`config.mk`:
```
export PLATFORM = asap7
export DESIGN_NAME = network_rx_interface_flat
export DESIGN_NICKNAME = d
export VERILOG_FILES = /design/src/rtl/network_rx_interface_if.sv /design/src/rtl/network_rx_interface.sv /design/src/flat_wrapper.sv
export SDC_FILE = /design/constraint.sdc
export NUM_CORES = 1
export LEC_CHECK = 0
export BUFFER_PORTS_ARGS = -buffer_cell BUFx2_ASAP7_75t_R
export CAP_MARGIN = 20
export CORE_AREA = 1.2 1.2 31.6 31.8
export CORNER = TC
export CTS_BUF_LIST = BUFx4_ASAP7_75t_R BUFx8_ASAP7_75t_R
export DETAILED_ROUTE_END_ITERATION = 8
export DIE_AREA = 0 0 32.8 33
export SETUP_SLACK_MARGIN = 5.0
export SLEW_MARGIN = 20
export SYNTH_ARGS = -nofsm -noshare
export SYNTH_HDL_FRONTEND = slang
export SYNTH_SLANG_ARGS = --single-unit
```
`constraint.sdc`:
```
# times in ps, capacitances in fF
create_clock -name i_core_clk -period 430 [get_ports i_core_clk]
set_clock_uncertainty 15 [all_clocks]
set_input_delay 64.5 -clock i_core_clk [delete_from_list [all_inputs] [get_ports i_core_clk]]
set_output_delay 64.5 -clock i_core_clk [all_outputs]
set_load 10 [all_outputs]
```
`src/rtl/network_rx_interface_if.sv`:
```
// Beat-stream input, message handshake and status bundle
// for the network receive framer.
interface network_rx_interface_if #(
  parameter int DEPTH = 4
);
  localparam int CW = $clog2(DEPTH + 1);

  logic [31:0]   rx_data;
  logic          rx_valid;
  logic          rx_sof;
  logic          rx_eof;
  logic [127:0]  msg_data;
  logic          msg_valid;
  logic          msg_ready;
  logic [CW-1:0] fifo_count;
  logic [15:0]   rx_drop_count;

  modport master (
    output rx_data, rx_valid, rx_sof, rx_eof,
    output msg_ready,
    input  msg_data, msg_valid,
    input  fifo_count, rx_drop_count
  );

  modport slave (
    input  rx_data, rx_valid, rx_sof, rx_eof,
    input  msg_ready,
    output msg_data, msg_valid,
    output fifo_count, rx_drop_count
  );
endinterface

```
`src/rtl/network_rx_interface.sv`:
```
// Frames 32-bit network beats into 128-bit messages,
// drops malformed/overflowing frames, buffers in a FWFT FIFO.
module network_rx_interface #(
  parameter int DEPTH = 4
) (
  input logic                   i_core_clk,
  input logic                   i_reset,
  network_rx_interface_if.slave bus
);
  localparam int AW = $clog2(DEPTH);
  localparam int CW = $clog2(DEPTH + 1);

  typedef enum logic [1:0] {
    IDLE,
    ASSEMBLE,
    DISCARD
  } state_t;

  state_t         r_state;
  state_t         w_state_nxt;
  logic [1:0]     r_cnt;
  logic [1:0]     w_cnt_nxt;
  logic [31:0]    r_word [3];
  logic           w_store;
  logic [1:0]     w_store_idx;
  logic           w_push_req;
  logic           w_err;

  logic [127:0]   r_mem [DEPTH];
  logic [AW-1:0]  r_rd_ptr;
  logic [AW-1:0]  r_wr_ptr;
  logic [CW-1:0]  r_count;
  logic [15:0]    r_drop_cnt;

  logic           w_pop;
  logic           w_push;
  logic           w_drop;
  logic [127:0]   w_msg;

  always_comb begin
    w_state_nxt = r_state;
    w_cnt_nxt   = r_cnt;
    w_store     = 1'b0;
    w_store_idx = r_cnt;
    w_push_req  = 1'b0;
    w_err       = 1'b0;
    if (bus.rx_valid) begin
      unique case (r_state)
        IDLE, DISCARD: begin
          if (bus.rx_sof && !bus.rx_eof) begin
            w_store     = 1'b1;
            w_store_idx = 2'd0;
            w_cnt_nxt   = 2'd1;
            w_state_nxt = ASSEMBLE;
          end else if (bus.rx_sof) begin
            w_err       = 1'b1;
            w_cnt_nxt   = 2'd0;
            w_state_nxt = IDLE;
          end else if (bus.rx_eof) begin
            w_cnt_nxt   = 2'd0;
            w_state_nxt = IDLE;
          end
        end
        ASSEMBLE: begin
          // a one-beat sof&eof here is both a restart and malformed
          if (bus.rx_sof && bus.rx_eof) begin
            w_err       = 1'b1;
            w_cnt_nxt   = 2'd0;
            w_state_nxt = IDLE;
          end else if (bus.rx_sof) begin
            w_err       = 1'b1;
            w_store     = 1'b1;
            w_store_idx = 2'd0;
            w_cnt_nxt   = 2'd1;
          end else if (bus.rx_eof) begin
            w_push_req  = (r_cnt == 2'd3);
            w_err       = (r_cnt != 2'd3);
            w_cnt_nxt   = 2'd0;
            w_state_nxt = IDLE;
          end else if (r_cnt == 2'd3) begin
            w_err       = 1'b1;
            w_cnt_nxt   = 2'd0;
            w_state_nxt = DISCARD;
          end else begin
            w_store     = 1'b1;
            w_cnt_nxt   = r_cnt + 2'd1;
          end
        end
        default: begin
          w_cnt_nxt   = 2'd0;
          w_state_nxt = IDLE;
        end
      endcase
    end
  end

  assign w_pop  = (r_count != '0) && bus.msg_ready;
  assign w_push = w_push_req &&
                  ((r_count < CW'(DEPTH)) || w_pop);
  assign w_drop = w_err || (w_push_req && !w_push);
  assign w_msg  = {r_word[0], r_word[1], r_word[2], bus.rx_data};

  always_ff @(posedge i_core_clk) begin
    if (i_reset) begin
      r_state <= IDLE;
      r_cnt   <= 2'd0;
      for (int i = 0; i < 3; i++) r_word[i] <= '0;
    end else begin
      r_state <= w_state_nxt;
      r_cnt   <= w_cnt_nxt;
      if (w_store) r_word[w_store_idx] <= bus.rx_data;
    end
  end

  always_ff @(posedge i_core_clk) begin
    if (i_reset) begin
      r_rd_ptr <= '0;
      r_wr_ptr <= '0;
      r_count  <= '0;
      for (int i = 0; i < DEPTH; i++) r_mem[i] <= '0;
    end else begin
      if (w_push) begin
        r_mem[r_wr_ptr] <= w_msg;
        r_wr_ptr        <= r_wr_ptr + AW'(1);
      end
      if (w_pop) r_rd_ptr <= r_rd_ptr + AW'(1);
      if (w_push && !w_pop)      r_count <= r_count + CW'(1);
      else if (!w_push && w_pop) r_count <= r_count - CW'(1);
    end
  end

  always_ff @(posedge i_core_clk) begin
    if (i_reset) begin
      r_drop_cnt <= '0;
    end else if (w_drop && (r_drop_cnt != 16'hFFFF)) begin
      r_drop_cnt <= r_drop_cnt + 16'd1;
    end
  end

  assign bus.msg_data      = r_mem[r_rd_ptr];
  assign bus.msg_valid     = (r_count != '0);
  assign bus.fifo_count    = r_count;
  assign bus.rx_drop_count = r_drop_cnt;
endmodule

```
`src/flat_wrapper.sv`:
```
// flat-port wrapper written by rule: the top's interface ports become plain ports
module network_rx_interface_flat 
#(
  parameter int DEPTH = 4
)
  (i_core_clk, i_reset, bus_rx_data, bus_rx_valid, bus_rx_sof, bus_rx_eof, bus_msg_ready, bus_msg_data, bus_msg_valid, bus_fifo_count, bus_rx_drop_count);
  network_rx_interface_if #(.DEPTH(DEPTH)) bus_i ();
  input logic i_core_clk;
  input logic i_reset;
  input wire logic [$bits(bus_i.rx_data)-1:0] bus_rx_data;
  input wire logic [$bits(bus_i.rx_valid)-1:0] bus_rx_valid;
  input wire logic [$bits(bus_i.rx_sof)-1:0] bus_rx_sof;
  input wire logic [$bits(bus_i.rx_eof)-1:0] bus_rx_eof;
  input wire logic [$bits(bus_i.msg_ready)-1:0] bus_msg_ready;
  output wire logic [$bits(bus_i.msg_data)-1:0] bus_msg_data;
  output wire logic [$bits(bus_i.msg_valid)-1:0] bus_msg_valid;
  output wire logic [$bits(bus_i.fifo_count)-1:0] bus_fifo_count;
  output wire logic [$bits(bus_i.rx_drop_count)-1:0] bus_rx_drop_count;
  assign bus_i.rx_data = bus_rx_data;
  assign bus_i.rx_valid = bus_rx_valid;
  assign bus_i.rx_sof = bus_rx_sof;
  assign bus_i.rx_eof = bus_rx_eof;
  assign bus_i.msg_ready = bus_msg_ready;
  assign bus_msg_data = bus_i.msg_data;
  assign bus_msg_valid = bus_i.msg_valid;
  assign bus_fifo_count = bus_i.fifo_count;
  assign bus_rx_drop_count = bus_i.rx_drop_count;
  network_rx_interface #(.DEPTH(DEPTH)) u_core (.i_core_clk(i_core_clk), .i_reset(i_reset), .bus(bus_i));
endmodule
```
# Word-level counts from Yosys, hierarchy flattened
# Memory sizes are Yosys's and may differ from the RTL's. A register that Yosys moved wholly into a read port is not among the register bits.
# Cells that the tools add are included.
[totals]
register_bits = 27
latchBits = 0
mem_bits_rw = 608
mem_bits_ro = 0
in_bits = 38
elab_cells = 100
memories = 2
[classes]
n_addsub = 6
mul = 0
n_div = 0
order_cmp = 1
n_eq_ne = 8
n_shift = 0
muxes = 56
bitwise = 0
reduce_logical = 21
[memory_table]
columns = ["memory", "words", "word_bits", "rd", "rd_clocked_by_memory_dff", "write_ports", "line_no", "source"]
rows = [
  ["u_core.r_mem", 4, 128, 1, 1, 4, "network_rx_interface.sv:29", "logic [127:0] r_mem [DEPTH];"],
  ["u_core.r_word", 3, 32, 3, 0, 3, "network_rx_interface.sv:23", "logic [31:0] r_word [3];"],
]
[op_table]
columns = ["operator", "count"]
rows = [
  ["128-bit two-way mux", 1],
  ["128-bit OR reduction", 1],
  ["2-bit two-way mux", 19],
  ["32-bit two-way mux", 1],
  ["32-bit OR reduction", 1],
  ["1-bit two-way mux", 28],
  ["16-bit by 1-bit adder with 16-bit output, second input constant", 1],
  ["16-bit != test, second input constant", 1],
  ["2-bit one-hot mux with 2 select lines", 3],
  ["1-bit logical AND", 8],
  ["2-bit by 1-bit adder with 2-bit output, second input constant", 3],
  ["3-bit two-way mux", 2],
  ["2-bit equality test, second input constant", 2],
  ["4-bit by 2-bit != test with 1-bit output, second input constant", 1],
  ["4-bit by 3-bit != test with 1-bit output, second input constant", 1],
  ["1-bit one-hot mux with 2 select lines", 2],
  ["4-bit AND reduction", 1],
  ["3-bit by 1-bit adder with 3-bit output, second input constant", 1],
  ["1-bit zero test", 3],
  ["3-bit less-than comparator, second input constant", 1],
  ["3-bit by 2-bit != test with 1-bit output, second input constant", 1],
  ["3-bit nonzero test", 1],
  ["3-bit by 1-bit subtractor with 3-bit output, second input constant", 1],
  ["2-bit by 1-bit equality test with 1-bit output, second input constant", 1],
  ["6 further kinds", 7],
]

# Logic depth before layout (Yosys ltp)
# Gate-level depths: netlist of the first run.
[logic_depth]
ltp_word = 12
ltp_mapped = 10
mapped_depth_nobuf = 8

# Least setup slack after synthesis of the first run
# OpenSTA, ideal clock, no wires.
[synth_timing]
path_type = "input to register"
start = "input bus_rx_sof"
end = "register u_core.r_count[2] (netlist: u_core.bus.fifo_count[2])"
setup_time_ps = 20.6
t_arrival_ps = 329.0
t_required_ps = 394.4
setup_slack_ps = 65.4
stages = 10
path_buffers = 2
path_cell_list = "BUFx4f > OR3x1 > OR5x1 > BUFx3 > NOR2x1 > INVx1 > FAx1 > OA21x2 > XNOR2x2 > NOR2x1"
[synth_between]
elab_chain_len = 8
word_cells_on_any_way = 11
[synth_lines]
columns = ["element", "line_no", "source"]
rows = [
  ["start, declared", "flat_wrapper.sv:12", "input wire logic [$bits(bus_i.rx_sof)-1:0] bus_rx_sof;"],
  ["1-bit two-way mux or 1-bit logical AND (tied branches)", "network_rx_interface.sv:70, network_rx_interface.sv:66", ""],
  ["1-bit two-way mux (*)", "network_rx_interface.sv:66", "if (bus.rx_sof && bus.rx_eof) begin"],
  ["1-bit two-way mux (*)", "network_rx_interface.sv:48", "unique case (r_state)"],
  ["1-bit two-way mux (*)", "network_rx_interface.sv:47", "if (bus.rx_valid) begin"],
  ["1-bit logical AND (*)", "network_rx_interface.sv:98", "assign w_push = w_push_req &&"],
  ["1-bit zero test", "network_rx_interface.sv:128", "else if (!w_push && w_pop) r_count <= r_count - CW'(1);"],
  ["1-bit logical AND", "network_rx_interface.sv:128", ""],
  ["2-bit nonzero test (no line)", "n/a", ""],
  ["end signal, assigned", "network_rx_interface.sv:127", "if (w_push && !w_pop) r_count <= r_count + CW'(1);"],
  ["end signal, assigned", "network_rx_interface.sv:128", ""],
  ["end, declared", "network_rx_interface.sv:32", "logic [CW-1:0] r_count;"],
]
# Mark *: on every way between the ends. The rest lies on a longest branch, timed or not.
# A chain may end at the register's enable or synchronous reset.

==> results of run 1 <==
## flip-flops by register name (all words and copies together) (netlist names), named ones only
signal	count
u_core.r_mem	512
u_core.r_word	96
u_core.bus.rx_drop_count	16
u_core.bus.fifo_count	3
u_core.r_cnt	2
u_core.r_rd_ptr	2
u_core.r_state	2
u_core.r_wr_ptr	2
## per-layer routing
layer / vias to the layer above / share of wire (%) / GRT usage (%)
M7: - / 0 / 0
M6: 0 / 0 / 0
M5: 0 / 2.3 / 2.088
M4: 259 / 9.8 / 2.801
M3: 1827 / 49 / 23.09
M2: 16405 / 39 / 26.91
M1: 10519 / - / -
## how the worst max path moves through the flow
stage	endpoint	depth (start not counted)
floorplan	u_core.bus.fifo_count[2]	10
global placement	u_core.bus.fifo_count[2]	9
detailed placement	u_core.r_mem[1][68]	7
CTS	bus_msg_data[96]	7
global route	bus_msg_data[85]	3
finish	bus_msg_data[85]	3
## stage by stage
step	total power [mW]	setup TNS [ps]
after floorplan	2.225	0
after global placement	2.305	0
after detailed placement	2.308	0
after CTS	3.777	-2.173
after global routing	3.913	-669.6
final	3.829	-27.76
## power groups by stage
stage | Sequential (mW) | Clock, mW | Combinational (mW)
finish | 1.81 | 1.45 | 0.564
global route | 1.81 | 1.52 | 0.582
CTS | 1.81 | 1.46 | 0.506
detailed placement | 1.87 | 0 | 0.441
global placement | 1.87 | 0 | 0.438
floorplan | 1.85 | 0 | 0.377
## layout make-up
class                   instances  area [um2]  share of cell area, %
clock buffers                 119       18.78                  4.064
clock inverters                 7      0.4228                0.09151
inverters                     337       14.84                  3.212
multi-input cells            1708       182.6                  39.51
flip-flops and latches        637       185.8                  40.21
well taps                     281       8.194                  1.773
repair buffers                354       51.34                  11.11
repair inverters                1     0.08748                0.01893
## Yosys cell counts, drive strengths merged (3+ instances only)
cell	instances	area [um2]
DFFHQN	637	185.7
OR2	3	0.2624
NOR3	3	0.4811
OR4	10	1.021
AO21	284	24.84
INV	337	14.74
OAI21	309	36.04
AO32	33	3.849
OR3	208	18.20
XNOR2	3	0.4811
OR5	5	0.5832
AND2	10	0.8748
BUF	363	29.66
OA21	139	14.19
AOI21	4	0.4666
OA211	133	15.51
AND3	9	0.7873
NAND2	137	12.04
AO22	65	8.529
AOI211	4	0.6998
NOR2	147	12.92
OAI22	192	27.99
## layout by cell type (no fill, tap or decap), types with 76 or more instances in the layout
cell,count
OAI22x1,192
AO21x1,259
OR3x1,208
NAND2x1,123
BUFx8,93
BUFx6f,171
OAI21x1,309
OA211x2,133
DFFHQNx1,635
OA21x2,139
NOR2x1,146
BUFx2,76
INVx1,336
## worst max-delay path: stages, from the launching register on
cell and delay (ps):
DFFHQNx3 86, BUFx12f 45, AO21x2 61, BUFx6f 26
## repair_timing
item                                    CTS  global route
pin swaps                                17            18
endpoints found under the setup margin  128           126
hold endpoints to repair                 80             0
cloned                                   13            31
setup buffers                             8             6
hold buffers                             20             0
gates resized for setup                 363           174
## logic make-up after synthesis
kind of cell	after synthesis	share of synthesized area (%)
compound gates	1168	32.34
xor+xnor	3	0.1169
fa+ha+maj	1	0.04959
buf+inv	700	10.79
flops	637	45.13
simple gates	536	11.58
==> qor.yml, run 1 <==
layout:
  final_util_pct: 50.35
  antennaDiodeCount: 0
  drive_gt1_share_pct: 25.77
  area_delta_synth_final_pct: 12.26
  fin_cells: 3444
  finalNetCount: 3155
  fillCellCount: 4391
  finish.instance_area_um2: 462.0
drt:
  wl_um: 10780
  route.m4.wl_um: 1061
  ant_nets: 0
  dr_wl_m3_um: 5256
  viasPerCell: 8.423
  wl_m2_um: 4206
  firstDrtPassIters: 4
  drc_errors: 0
  drtIter0Drc: 606
  wl_per_cell_um: 3.129
  via_count: 29010
job:
  cap_viol_max_count: 0
setup_path:
  cp.required_ps: 351
  worst-setup-path-type: "reg -> out"
  cp_data_arrival_time_ps: 358
  r2r_end: "u_core.r_mem[0][88]"
  reg2reg_from: "u_core.r_cnt[1]"
  end_kind: "primary output"
  reg2reg_slack_ps: 24
  startpoint_type: "flip-flop"
  reg2reg_depth: 7
  crit_fanout: 128
timing:
  maxSlewHeadroom_pct: 11.73
  rsz0062_at_grt: "yes"
  final_hold_viol_count: 0
  slew_violations: 0
  tightest_slew_ps: 282.5
  max_freq_mhz: 2288
  hold-worst-slack_ps: 4.752
  finalCriticalPeriod_ps: 437.1
  setup_viol: 12
  setup_slack_ps: -7.066
  post-route-period-util_pct: 101.6
outcome:
  violations: "setup timing"
  status: "finished, violations left"
die:
  start_util_pct: 44.85
  fp.dieH_um: 33
  fp.dieArea_um2: 1082
  die_w_um: 32.80
  pin_count: 186
  core-area_um2: 917.7
  std_cell_rows: 112
power:
  power.switching_mw: 1.015
  power_frac_comb_pct: 14.7
  p_leak_nw: 511.6
  p_int_mw: 2.814
  power_density_nw_per_um2: 8288
  swShare_pct: 26.51
  clkPwrFrac_pct: 37.9
  irDropWorstVdd_v: 0.004830
  seqPwrFrac_pct: 47.3
grt:
  grt_usage_pct: 11.29
  grt_pass1_vias: 25583
  grt_pass1_wl_um: 15220
  grt_max_degree: 204
  overflow: 0
place:
  numPortBuffers: 185
  placed_cells: 3238
  hpwl_um: 6208
  place_area_um2: 416.4
  place.gp.congestion: 0.5516
  dp_slack_ps: 24.97
clocking:
  clkTransAtPathRegs_ps: 16
  cts_buffers: 77
  cts_tree: "built"
  clk_latency_ps: 92
  clockBufferDepth: 3
  htreeDepth: 3
  root_buffer: "BUFx8"
  clock-sinks: 637
synthesis:
  yosysSeqAreaShare_pct: 45.13
  synth_area_um2: 411.6
  yosys_warnings: 1
  netlist_instances: 3045
  yosys.cell_types.count: 37
  syn_nets: 3084
  synth_ff_type: "DFFHQNx1"
  syn_avg_cell_area_um2: 0.1352
  synth-seq-cells: 637
  async_flop_share_pct: 0
min_path:
  hp-class: "in -> reg"
  hold_depth: 2
  whs_endpoint: "u_core.r_mem[2][29]"
  hp-start: "bus_rx_data[29]"
No activity file was read; power rests on OpenSTA's default activity.
==> run 2, diff against run 1 <==
CORE_AREA = 1.2 1.2 28.7 28.9   (was 1.2 1.2 31.6 31.8)
DIE_AREA = 0 0 29.9 30.1   (was 0 0 32.8 33)
PLACE_DENSITY = 0.75   (was unset)
==> run 2 against run 1 <==
The run still ends with setup timing unresolved. Combinational power is essentially flat. Sequential share of layout area fell by 0.27 points. Die area down 17%. Total power grew 0.75%. Wire length shrank 5.4%. Register-to-register slack worse by 7 ps. Count of clock-buffer cells in the layout up 2. Critical endpoint is now bus_msg_data[79].
==> qor.yml, run 2 (same netlist as run 1, synthesis figures left out) <==
die:
  start_util_pct: 54.48
  fp.dieArea_um2: 900.0
  core-area_um2: 755.5
  die_w_um: 29.90
  std_cell_rows: 102
  pin_count: 186
  fp.dieH_um: 30.10
drt:
  ant_nets: 0
  via_count: 29258
  firstDrtPassIters: 4
  drc_errors: 0
  drtIter0Drc: 620
  route.m4.wl_um: 1374
  wl_per_cell_um: 2.966
  wl_um: 10190
  dr_wl_m3_um: 5107
  wl_m2_um: 3455
  viasPerCell: 8.518
setup_path:
  cp_data_arrival_time_ps: 375
  slowest_delay_ps: 75
  crit_slowest_cell: "DFFHQNx3"
  startpoint_type: "flip-flop"
  crit_fanout: 128
  cp.required_ps: 351
  end_kind: "primary output"
  worst-setup-path-type: "reg -> out"
  path_cells: "BUFx10, AO21x1, BUFx6f"
timing:
  max_freq_mhz: 2199
  hold-worst-slack_ps: 7.622
  setup_slack_ps: -24.65
  finalCriticalPeriod_ps: 454.7
  slew_violations: 0
  rsz0062_at_grt: "yes"
  setup_viol: 104
  setup_tns_ps: -1268
  final_hold_viol_count: 0
  maxSlewHeadroom_pct: 9.762
  tightest_slew_ps: 288.8
  post-route-period-util_pct: 105.7
job:
  cap_viol_max_count: 0
power:
  irDropWorstVdd_v: 0.003960
  p_leak_nw: 522.3
  power_density_nw_per_um2: 8293
layout:
  finalNetCount: 3163
  area_delta_synth_final_pct: 13.03
  drive_gt1_share_pct: 26.36
  final_util_pct: 61.58
  antennaDiodeCount: 0
  largest_register_ffs: 512
  largest-register: "u_core.r_mem"
  layout_common_cells: "635 x DFFHQNx1, 336 x INVx1, 309 x OAI21x1"
  final_common_cell: "DFFHQNx1"
  fin_cells: 3435
place:
  numPortBuffers: 185
  place.gp.congestion: 0.5530
  placed_cells: 3205
  hpwl_um: 5825
clocking:
  cts_tree: "built"
  clockBufferDepth: 3
  htreeDepth: 3
  root_buffer: "BUFx8"
  clk_latency_ps: 92
  cts_buffers: 75
  clock-sinks: 637
  clkTransAtPathRegs_ps: 16
grt:
  grt_pass1_wl_um: 14820
  grt_max_degree: 147
  grt_pass1_vias: 26070
  grt_usage_pct: 13.06
  overflow: 0
outcome:
  status: "finished, violations left"
  violations: "setup timing"
min_path:
  hp-class: "in -> reg"
[run 2: what timing repair did]
item,CTS,global route
hold buffers,21,2
hold endpoints to repair,101,3
pin swaps,18,14
endpoints found under the setup margin,127,128
setup buffers,13,11
cloned,43,10
gates resized for setup,519,82
[run 2: final timing paths]
check | startpoint | endpoint | slack, ps | cells after the start
min | bus_rx_data[3] | u_core.r_word[2][3] | 8 | 2
max reg2reg | u_core.r_cnt[0] | u_core.r_mem[1][99] | 17 | 5
min reg2reg | u_core.r_mem[3][56] | u_core.r_mem[3][56] | 37 | 1
max | flip-flop | bus_msg_data[79] | -25 | 3
[run 2: cell type report]
type | instances | area (um2)
Fill cell | 3428 | 290.3
Sequential cell | 637 | 185.8
Multi-Input combinational cell | 1708 | 183.2
Timing Repair Buffer | 365 | 53.93
Clock buffer | 121 | 19.20
Inverter | 337 | 14.77
Tap cell | 256 | 7.465
Clock inverter | 11 | 0.7873
[run 2: per-layer routing]
layer | track usage [%] | vias up | part of all wire, %
M6 | 0 | 0 | 0
M3 | 27.58 | 2260 | 50
M2 | 29.99 | 16178 | 34
M5 | 2.523 | 0 | 2.5
M4 | 3.239 | 278 | 13
M7 | 0 | - | 0
M1 | - | 10542 | -
[run 2: critical path: cells and delay by family (launching register included)]
family,cells,cell delay [ps]
DFF,1,75
AOI/OAI and AO/OA,1,62
buffers and inverters,2,74
[run 2: power breakdown]
group / total (mW) / leakage, nW / internal [mW] / switching (mW)
clock network: 1.48 / 26.5 / 0.855 / 0.626
registers: 1.81 / 140 / 1.79 / 0.0260
logic: 0.566 / 356 / 0.204 / 0.362
total: 3.86 / 522 / 2.84 / 1.01
[run 2: stage by stage]
step           area (um2)  power [mW]  setup WS (ps)
2_1_floorplan       411.6       2.225          65.37
3_3_place_gp        414.8       2.290          39.19
3_5_place_dp        414.8       2.293          36.24
4_1_cts             459.4       3.822         -18.06
5_1_grt             465.2       3.924         -32.06
6_report            465.2       3.858         -24.65
==> run 3, diff against run 2 <==
PLACE_DENSITY = 0.76   (was 0.75)
==> run 3 against run 2 <==
Design area is 1.3% lower. Combinational power is 3.9% lower. Maximum frequency is 8.7% lower. Die area stayed put. Critical path depth stayed put. Flip-flop and latch count stayed put. Count of clock-buffer cells in the layout is 7 lower. Via count is 1.5% lower. The flow still finishes with violations (setup timing). Register-to-register slack worse by 33 ps. Sequential power hardly changed.
==> qor.yml, run 3 (same netlist as run 1, synthesis figures left out) <==
job:
  cap_viol_max_count: 0
layout:
  area_delta_synth_final_pct: 11.57
  largest-register: "u_core.r_mem"
  layout_common_cells: "635 x DFFHQNx1, 336 x INVx1, 309 x OAI21x1"
  ff_latch_area_um2: 185.8
  final_util_pct: 60.78
  finalNetCount: 3145
  finish.instance_area_um2: 459.2
  final_common_cell: "DFFHQNx1"
  drive_gt1_share_pct: 25.36
  multiInputGateArea_um2: 182.6
  fillCellCount: 3539
  fin_cells: 3407
  antennaDiodeCount: 0
  largest_register_ffs: 512
setup_path:
  cp_data_arrival_time_ps: 418
  crit_fanout: 128
  reg2reg_from: "u_core.bus.fifo_count[2]"
  cp.required_ps: 351
  worst-setup-path-type: "reg -> out"
  r2r_end: "u_core.r_mem[3][83]"
  startpoint_type: "flip-flop"
  end_kind: "primary output"
  reg2reg_slack_ps: -16
  reg2reg_depth: 6
drt:
  via_count: 28810
  drc_errors: 0
  firstDrtPassIters: 4
  wl_um: 9870
  wl_per_cell_um: 2.897
  viasPerCell: 8.456
  ant_nets: 0
  drtIter0Drc: 768
clocking:
  root_buffer: "BUFx8"
  cts_buffers: 75
  cts_tree: "built"
  clock-sinks: 637
  htreeDepth: 3
  clk_latency_ps: 91
  clkTransAtPathRegs_ps: 15
  clockBufferDepth: 3
grt:
  grt_pass1_wl_um: 14280
  grt_pass1_vias: 25703
  grt_max_degree: 129
  overflow: 0
  grt_usage_pct: 12.47
min_path:
  hold_depth: 2
  hp-class: "in -> reg"
  hp-start: "bus_rx_data[22]"
  whs_endpoint: "u_core.r_mem[1][22]"
die:
  core-area_um2: 755.5
  pin_count: 186
  fp.dieH_um: 30.10
  start_util_pct: 54.48
  std_cell_rows: 102
  die_w_um: 29.90
  fp.dieArea_um2: 900.0
timing:
  setup_slack_ps: -67.96
  slew_violations: 0
  final_hold_viol_count: 0
  rsz0062_at_grt: "yes"
  post-route-period-util_pct: 115.8
  maxSlewHeadroom_pct: 0.2236
  tightest_slew_ps: 319.3
  max_freq_mhz: 2008
  finalCriticalPeriod_ps: 498.0
  setup_viol: 78
outcome:
  violations: "setup timing"
  status: "finished, violations left"
power:
  p_leak_nw: 507.5
  irDropWorstVdd_v: 0.004090
  power_density_nw_per_um2: 8211
place:
  placed_cells: 3205
  hpwl_um: 5865
  numPortBuffers: 185
  place_area_um2: 415.1
  place.gp.congestion: 0.5600
==> run 3: worst max-delay path: stages (launching register included) <==
cell and delay, ps:
DFFHQNx3 86, BUFx12f 40, AO21x2 77, BUFx6f 27
==> run 3: stage by stage <==
stage                     TNS, ps  hold slack, ps  total power, mW  setup slack [ps]
after floorplan                 0           35.44            2.225             65.37
after global placement          0           36.96            2.289             28.53
after detailed placement        0           37.11            2.294             23.43
after CTS                       0           1.566            3.712             1.425
after global routing        -3376           1.125            3.845            -75.76
final                       -2676           5.373            3.770            -67.96
==> run 3: final cells by class <==
class / count / share of cell area [%]
clock buffers: 114 / 3.947
clock inverters: 8 / 0.1143
repair buffers: 346 / 10.84
flip-flops and latches: 637 / 40.46
multi-input cells: 1708 / 39.76
repair inverters: 1 / 0.01905
well taps: 256 / 1.626
inverters: 337 / 3.232
==> run 3: how the worst max path moves through the flow <==
stage | to | slack, ps
after floorplan | u_core.bus.fifo_count[2] | 65
after global placement | u_core.r_mem[3][97] | 29
after detailed placement | u_core.r_mem[3][98] | 23
after CTS | bus_msg_data[82] | 1
after global routing | bus_msg_data[64] | -76
final | bus_msg_data[64] | -68
==> run 3: what timing repair did <==
item | in CTS | in global routing
pin swaps | 11 | 18
endpoints found under the setup margin | 128 | 127
resized for setup | 300 | 231
gates cloned | 15 | 33
hold endpoints to repair | 84 | 0
hold buffers | 24 | 0
setup buffers | 9 | 0
==> run 3: power breakdown <==
part,internal [mW],switching (mW)
clock network,0.805,0.609
logic,0.190,0.353
registers,1.79,0.0275
total,2.78,0.989
==> run 3: metal layers <==
metal	part of all wire [%]	track usage [%]	vias to the layer above	wire length, um
M1	-	-	10496	-
M2	34	28.69	15875	3351
M3	50	26.21	2160	4955
M4	13	2.908	277	1273
M5	2.9	2.733	2	286
M6	0.020	0	0	2
M7	0	0	-	0
